[config.mk]
export PLATFORM = asap7
export DESIGN_NAME = hps_csr_bank
export DESIGN_NICKNAME = d
export VERILOG_FILES = /design/src/rtl/hps_csr_bank.sv
export SDC_FILE = /design/constraint.sdc
export NUM_CORES = 1
export LEC_CHECK = 0
export BUFFER_PORTS_ARGS = -buffer_cell BUFx3_ASAP7_75t_R
export CORE_UTILIZATION = 40
export CORNER = BC
export CTS_CLUSTER_SIZE = 16
export DETAILED_ROUTE_END_ITERATION = 6
export GPL_TIMING_DRIVEN = 0
export HOLD_SLACK_MARGIN = 15.0
export PLACE_DENSITY_LB_ADDON = 0.3
export SLEW_MARGIN = 20
export SYNTH_ARGS = -nofsm -noshare
export SYNTH_HDL_FRONTEND = slang
export SYNTH_SLANG_ARGS = --single-unit
[constraint.sdc]
# times in ps, capacitances in fF
create_clock -name clk -period 310 [get_ports clk]
set_input_delay 31 -clock clk [delete_from_list [all_inputs] [get_ports clk]]
set_output_delay 31 -clock clk [all_outputs]
set_load 1 [all_outputs]
[src/rtl/hps_csr_bank.sv]
// hps_csr_bank: HPS-facing Avalon-MM control/status register bank.
//
// Word-addressed slave that drives the synchroniser, LED-band controller and row muxes.
// It provides read-back of all registers, multi-word SOUT storage, a self-clearing
// new_frame pulse, a multi-source interrupt block and a turn counter.
//
// Ports:
//   clk, rst_in             - system clock, asynchronous active-high reset
//   address                 - word address
//   writedata, write        - write data and one-cycle write strobe
//   read                    - one-cycle read strobe
//   readdata, readdatavalid - registered read data, valid one cycle after read
//   rst_out .. PD           - decoded CTRL bits
//   hps_SOUT                - SOUT words concatenated, LSB first
//   hps_row_en              - ROW_EN register
//   irq_src                 - interrupt sources, possibly from another clock domain
//   irq                     - registered |(IRQ_STATUS & IRQ_ENABLE)
//
// Address map (word):
//   0 CTRL, 1 ROW_EN, 4..7 SOUT0..3, 8 IRQ_STATUS (W1C), 9 IRQ_ENABLE,
//   10 IRQ_EDGE (1=rising), 11 TURN_COUNT (RO, write clears), 12 VERSION.
//   All other addresses read 0 and ignore writes.
module hps_csr_bank #(
  parameter int unsigned W_ADDR_WIDTH = 4,
  parameter int unsigned W_DATA_WIDTH = 32,
  parameter int unsigned NB_LED_BAND  = 20,
  parameter int unsigned NB_MUX_ROWS  = 4,
  parameter int unsigned NB_IRQ       = 4,
  parameter int unsigned SYNC_STAGES  = 2,
  parameter logic [31:0] VERSION      = 32'h0002_0000
) (
  input  logic                    clk,
  input  logic                    rst_in,
  input  logic [W_ADDR_WIDTH-1:0] address,
  input  logic [W_DATA_WIDTH-1:0] writedata,
  input  logic                    write,
  input  logic                    read,
  output logic [W_DATA_WIDTH-1:0] readdata,
  output logic                    readdatavalid,
  output logic                    rst_out,
  output logic                    new_frame,
  output logic                    write_fc,
  output logic                    hps_override_sync,
  output logic                    hps_override_lbc,
  output logic                    hps_LAT,
  output logic                    hps_SCLK,
  output logic                    hps_turn_tick,
  output logic                    PD,
  output logic [NB_LED_BAND-1:0]  hps_SOUT,
  output logic [NB_MUX_ROWS-1:0]  hps_row_en,
  input  logic [NB_IRQ-1:0]       irq_src,
  output logic                    irq
);

  localparam logic [W_ADDR_WIDTH-1:0] AddrCtrl      = W_ADDR_WIDTH'(0);
  localparam logic [W_ADDR_WIDTH-1:0] AddrRowEn     = W_ADDR_WIDTH'(1);
  localparam logic [W_ADDR_WIDTH-1:0] AddrSout0     = W_ADDR_WIDTH'(4);
  localparam logic [W_ADDR_WIDTH-1:0] AddrSout1     = W_ADDR_WIDTH'(5);
  localparam logic [W_ADDR_WIDTH-1:0] AddrSout2     = W_ADDR_WIDTH'(6);
  localparam logic [W_ADDR_WIDTH-1:0] AddrSout3     = W_ADDR_WIDTH'(7);
  localparam logic [W_ADDR_WIDTH-1:0] AddrIrqStatus = W_ADDR_WIDTH'(8);
  localparam logic [W_ADDR_WIDTH-1:0] AddrIrqEnable = W_ADDR_WIDTH'(9);
  localparam logic [W_ADDR_WIDTH-1:0] AddrIrqEdge   = W_ADDR_WIDTH'(10);
  localparam logic [W_ADDR_WIDTH-1:0] AddrTurnCount = W_ADDR_WIDTH'(11);
  localparam logic [W_ADDR_WIDTH-1:0] AddrVersion   = W_ADDR_WIDTH'(12);

  // Register state
  logic [7:0]             ctrl_q, ctrl_d;
  logic                   new_frame_q, new_frame_d;
  logic [NB_MUX_ROWS-1:0] row_en_q, row_en_d;
  logic [NB_LED_BAND-1:0] sout_q, sout_d;
  logic [NB_IRQ-1:0]      status_q, status_d;
  logic [NB_IRQ-1:0]      enable_q, enable_d;
  logic [NB_IRQ-1:0]      edge_sel_q, edge_sel_d;
  logic [NB_IRQ-1:0]      prev_q;
  logic [31:0]            turn_count_q, turn_count_d;
  logic                   irq_q;
  logic [31:0]            readdata_q, readdata_d;
  logic                   readdatavalid_q;

  logic [NB_IRQ-1:0]      src_s;
  logic [NB_IRQ-1:0]      edge_vec;
  logic [NB_IRQ-1:0]      w1c_mask;
  logic [127:0]           sout_pad;

  // Not every writedata bit lands in a register for every parameter set.
  logic unused_writedata;
  assign unused_writedata = ^writedata;

  // Write strobes
  logic wr_ctrl, wr_row_en, wr_status, wr_enable, wr_edge, wr_turn;
  assign wr_ctrl   = write && (address == AddrCtrl);
  assign wr_row_en = write && (address == AddrRowEn);
  assign wr_status = write && (address == AddrIrqStatus);
  assign wr_enable = write && (address == AddrIrqEnable);
  assign wr_edge   = write && (address == AddrIrqEdge);
  assign wr_turn   = write && (address == AddrTurnCount);

  // Source synchroniser
  if (SYNC_STAGES == 0) begin : g_no_sync
    assign src_s = irq_src;
  end else begin : g_sync
    logic [NB_IRQ-1:0] sync_q [SYNC_STAGES];
    always_ff @(posedge clk or posedge rst_in) begin
      if (rst_in) begin
        for (int k = 0; k < SYNC_STAGES; k++) sync_q[k] <= '0;
      end else begin
        sync_q[0] <= irq_src;
        for (int k = 1; k < SYNC_STAGES; k++) sync_q[k] <= sync_q[k-1];
      end
    end
    assign src_s = sync_q[SYNC_STAGES-1];
  end

  // Per-source edge select: 1 = rising, 0 = falling.
  assign edge_vec = (edge_sel_q & src_s & ~prev_q) | (~edge_sel_q & ~src_s & prev_q);
  assign w1c_mask = wr_status ? writedata[NB_IRQ-1:0] : '0;

  // Next-state logic
  always_comb begin
    ctrl_d       = ctrl_q;
    new_frame_d  = 1'b0;
    row_en_d     = row_en_q;
    sout_d       = sout_q;
    enable_d     = enable_q;
    edge_sel_d   = edge_sel_q;
    turn_count_d = turn_count_q;

    if (wr_ctrl) begin
      // Bit 1 is a strobe only; it is never stored.
      ctrl_d      = writedata[7:0] & 8'hFD;
      new_frame_d = writedata[1];
    end
    if (wr_row_en) row_en_d   = writedata[NB_MUX_ROWS-1:0];
    if (wr_enable) enable_d   = writedata[NB_IRQ-1:0];
    if (wr_edge)   edge_sel_d = writedata[NB_IRQ-1:0];

    // Only bits below NB_LED_BAND exist, so unimplemented words ignore writes.
    for (int i = 0; i < int'(NB_LED_BAND); i++) begin
      if (write && (address == W_ADDR_WIDTH'(4 + i / 32))) sout_d[i] = writedata[i % 32];
    end

    // A set on the same cycle beats a clear so no event is lost.
    status_d = (status_q & ~w1c_mask) | edge_vec;

    // Falling edges of source 0 count turns regardless of its edge select;
    // a write wins over a simultaneous increment.
    if (wr_turn) begin
      turn_count_d = '0;
    end else if (~src_s[0] & prev_q[0]) begin
      turn_count_d = turn_count_q + 32'd1;
    end
  end

  // Read mux on the pre-write state
  always_comb begin
    sout_pad                   = '0;
    sout_pad[NB_LED_BAND-1:0]  = sout_q;
  end

  always_comb begin
    readdata_d = readdata_q;
    if (read) begin
      case (address)
        AddrCtrl:      readdata_d = {24'd0, ctrl_q};
        AddrRowEn:     readdata_d = 32'(row_en_q);
        AddrSout0:     readdata_d = sout_pad[31:0];
        AddrSout1:     readdata_d = sout_pad[63:32];
        AddrSout2:     readdata_d = sout_pad[95:64];
        AddrSout3:     readdata_d = sout_pad[127:96];
        AddrIrqStatus: readdata_d = 32'(status_q);
        AddrIrqEnable: readdata_d = 32'(enable_q);
        AddrIrqEdge:   readdata_d = 32'(edge_sel_q);
        AddrTurnCount: readdata_d = turn_count_q;
        AddrVersion:   readdata_d = VERSION;
        default:       readdata_d = '0;
      endcase
    end
  end

  always_ff @(posedge clk or posedge rst_in) begin
    if (rst_in) begin
      ctrl_q          <= '0;
      new_frame_q     <= 1'b0;
      row_en_q        <= '0;
      sout_q          <= '0;
      status_q        <= '0;
      enable_q        <= '0;
      edge_sel_q      <= '0;
      prev_q          <= '0;
      turn_count_q    <= '0;
      irq_q           <= 1'b0;
      readdata_q      <= '0;
      readdatavalid_q <= 1'b0;
    end else begin
      ctrl_q          <= ctrl_d;
      new_frame_q     <= new_frame_d;
      row_en_q        <= row_en_d;
      sout_q          <= sout_d;
      status_q        <= status_d;
      enable_q        <= enable_d;
      edge_sel_q      <= edge_sel_d;
      prev_q          <= src_s;
      turn_count_q    <= turn_count_d;
      irq_q           <= |(status_q & enable_q);
      readdata_q      <= readdata_d;
      readdatavalid_q <= read;
    end
  end

  // Outputs
  assign readdata          = readdata_q;
  assign readdatavalid     = readdatavalid_q;
  assign rst_out           = ctrl_q[0];
  assign new_frame         = new_frame_q;
  assign write_fc          = ctrl_q[2];
  assign hps_override_sync = ctrl_q[3];
  assign hps_override_lbc  = ctrl_q[3];
  assign hps_LAT           = ctrl_q[4];
  assign hps_SCLK          = ctrl_q[5];
  assign hps_turn_tick     = ctrl_q[6];
  assign PD                = ~ctrl_q[7];
  assign hps_SOUT          = sout_q;
  assign hps_row_en        = row_en_q;
  assign irq               = irq_q;

endmodule

==> impl_metrics.py <==
metrics = {
    "worst_setup_path": {
        "slowest_stage": "DFFASRHQNx1",
        "crit_top_cell": "OR5x1",
        "cp_max_fo": 9,
        "cp.arrival_ps": 288,
        "crit_chain": "OR5x1, OR4x1, BUFx6f, OR5x1, XOR2x2, AND2x4",
        "r2r-start": "turn_count_q[2]",
        "criticalPathCategory": "flop to flop",
        "start_kind": "flop",
        "end_kind": "flop",
        "crit_path_start": "turn_count_q[2]",
        "slowest_delay_ps": 55,
        "required_ps": 356,
    },
    "yosys": {
        "ys_seq_area_frac": 0.529,
        "synth_area_um2": 87.4,
        "synth-compound-area-share": 0.177,
        "synthCells": 580,
        "yosys_warnings": 1,
        "synth_area_leaders": "DFFASRHQNx1, NAND2x1, OA21x2",
        "synth_comb_area_leader": "simple AND/OR/NAND/NOR gates",
        "postSynthAreaPerCell_um2": 0.151,
        "synth-seq-cells": 122,
        "yosys.area_share.adder": 0,
        "synth_top_area_cell": "DFFASRHQNx1",
        "synth_simple_gate_area_frac": 0.194,
        "yosys.cell_types.count": 28,
        "synth.top_cell.area_share": 0.529,
        "synth-xor-area-share": 0.0257,
    },
    "placement": {
        "dpl_worst_slack_ps": 73.8,
        "io_buffers": 95,
        "gp_congestion": 0.548,
        "place_area_um2": 105,
        "hpwl_um": 1380,
    },
    "die": {
        "std_cell_rows": 54,
        "num_io_pins": 111,
        "start_util": 0.407,
        "die_x_um": 16.8,
        "die_area_um2": 282,
        "core_area_um2": 215,
        "die_h_um": 16.8,
    },
    "layout": {
        "antenna_cells": 0,
        "fin_area_um2": 118,
        "nets": 962,
        "syn_to_final_growth_pct": 34.6,
        "drive_above_1_share": 0.427,
    },
    "route": {
        "wl_m2_um": 725,
        "vias_per_cell": 6.38,
        "wl_um": 1960,
        "drc": 0,
        "wl_m3_um": 1020,
        "wl_per_cell_um": 1.89,
        "num_vias": 6625,
        "drtAntennaViolNets": 0,
        "drt-initial-drc-count": 139,
        "first_pass_iters": 4,
        "m4WireLength_um": 157,
    },
    "timing": {
        "period_share": 0.780,
        "fmax_mhz": 4140,
        "layout_setup_ws_ps": 68.3,
        "fin_crit_ps": 242,
        "skew_ps": 4.09,
        "slew_headroom": 0.665,
        "rsz0062_at_grt": "false",
        "worst_pin_slew_ps": 107,
        "hold_viol": 0,
        "finalSetupViolations": 0,
        "fin_tns_setup_ps": 0,
        "slew_violations": 0,
    },
    "clocking": {
        "clk-insertion-delay-late_ps": 62,
        "root_buffer": "BUFx4",
        "htreeDepth": 4,
        "clock-sinks": 122,
        "numCtsBuffers": 17,
        "cts_tree": "done",
        "cts_max_path_buffers": 2,
        "clkTransAtPathRegs_ps": 12,
        "cts_resized": 0,
    },
    "global_route": {
        "grt_pass1_wl_um": 3130,
        "overflow": 0,
        "grt_pass1_vias": 6224,
        "grt_start_max_net_pins": 50,
        "grt_usage": 0.0871,
    },
    "run_status": {
        "status": "completed",
    },
    "hold_path": {
        "worstHoldStart": "writedata[17]",
        "min_path_type": "primary input to flop",
    },
    "power": {
        "ir_drop_v": 0.00627,
        "leakagePower_uw": 0.0610,
        "power.density_mw_per_mm2": 14400,
    },
    "job": {
        "drv_cap": 0,
    },
}
==> routing by layer <==
layer  part of all wire  GRT usage  up-vias
M6                    0          0        0
M5                0.030     0.0249        0
M1                    -          -     2492
M3                 0.52      0.183      375
M7                    0          0        -
M2                 0.37      0.193     3675
M4                0.080     0.0246       83
==> layout make-up <==
| type | instances | area [um2] |
|---|---|---|
| fillers | 1123 | 97.3 |
| flip-flops and latches | 122 | 46.2 |
| multi-input cells | 334 | 34.7 |
| repair buffers | 198 | 16.3 |
| tie cells | 122 | 5.34 |
| clock buffers | 25 | 4.86 |
| inverters | 92 | 4.05 |
| well taps | 108 | 3.15 |
| plain buffers | 31 | 2.43 |
| clock inverters | 7 | 0.612 |
==> kinds of logic (layout without fill, tap and decap cells) <==
family,count (synthesis),in the layout
AO/OA/AOI/OAI,135,135
AND/OR/NAND/NOR,185,185
XOR/XNOR,14,14
buffers and inverters,123,353
other,1,122
flip-flops,122,122
==> worst max-delay path, delay by kind of cell, from the launching register on <==
kind	cells	cell delay [ps]
buffers and inverters	1	17
xor gates and xnor gates	1	28
and+or+nand+nor	4	125
DFF	1	55
==> worst paths after layout <==
kind,endpoint,cells after the start,slack (ps)
max,turn_count_q[29],6,68
min,hps_SOUT[17],5,18
max reg2reg,turn_count_q[29],6,68
min reg2reg,src_s[3],1,31
max in group asynchronous,hps_SOUT[10],6,213
min in group asynchronous,turn_count_q[31],5,21
==> power breakdown <==
group          internal [uW]  leakage, uW  switching (uW)  total [uW]
logic                    211       0.0420             146         357
registers                550       0.0140            81.2         631
clock network            447      0.00504             259         706
total                   1210       0.0610             486        1690
==> registers in the layout (all words and copies together), names as in the netlist <==
signal / flops
edge_sel_q: 4
g_sync.sync_q: 4
turn_count_q: 32
src_s: 4
hps_SOUT: 20
prev_q: 4
readdatavalid: 1
ctrl_q: 7
hps_row_en: 4
new_frame: 1
status_q: 4
irq: 1
enable_q: 4
readdata: 32
==> timing repair <==
action,in CTS,in global routing
setup buffers,0,0
hold buffers,101,0
endpoints found under the hold margin,97,0
==> through the flow <==
stage          hold slack, ps  utilization  total power, uW  std cells
2_1_floorplan            21.0            -              842        701
3_3_place_gp             30.9        0.485              951        904
3_5_place_dp             31.1        0.488              952        906
4_1_cts                  16.3        0.547             1700       1039
5_1_grt                  15.3        0.547             1740       1039
6_report                 17.6        0.547             1690       1039
==> cells in the mapped netlist <==
library cell,count
BUFx2,27
INVx1,92
AND3x1,17
AND2x2,11
NAND2x1,49
BUFx6f,2
OR4x1,26
AND3x2,1
AOI22x1,3
TIEHIx1,1
OA22x2,11
OR5x1,6
OAI22x1,3
OR3x1,39
NOR2x1,5
OA211x2,27
OR5x2,1
BUFx3,2
XOR2x2,13
OR2x2,27
XNOR2x2,1
AOI21x1,20
AO21x1,5
AND2x4,2
OA21x2,42
AND4x1,1
DFFASRHQNx1,122
OAI21x1,24
==> layout by cell type (no fill, tap or decap), types with 3 or more instances in the layout <==
cell,count
OR5x1,6
NAND2x1,49
BUFx12,5
BUFx10,16
AOI22x1,3
OA22x2,11
XOR2x2,13
AND2x2,11
NOR2x1,5
OR3x1,39
OAI22x1,3
AOI21x1,20
BUFx2,130
DFFASRHQNx1,122
OR2x2,27
BUFx3,97
INVx1,91
OR4x1,26
OAI21x1,24
OA21x2,42
INVx4,5
AND3x1,17
TIEHIx1,122
OA211x2,27
AO21x1,5
No activity file was read; power rests on OpenSTA's default activity.
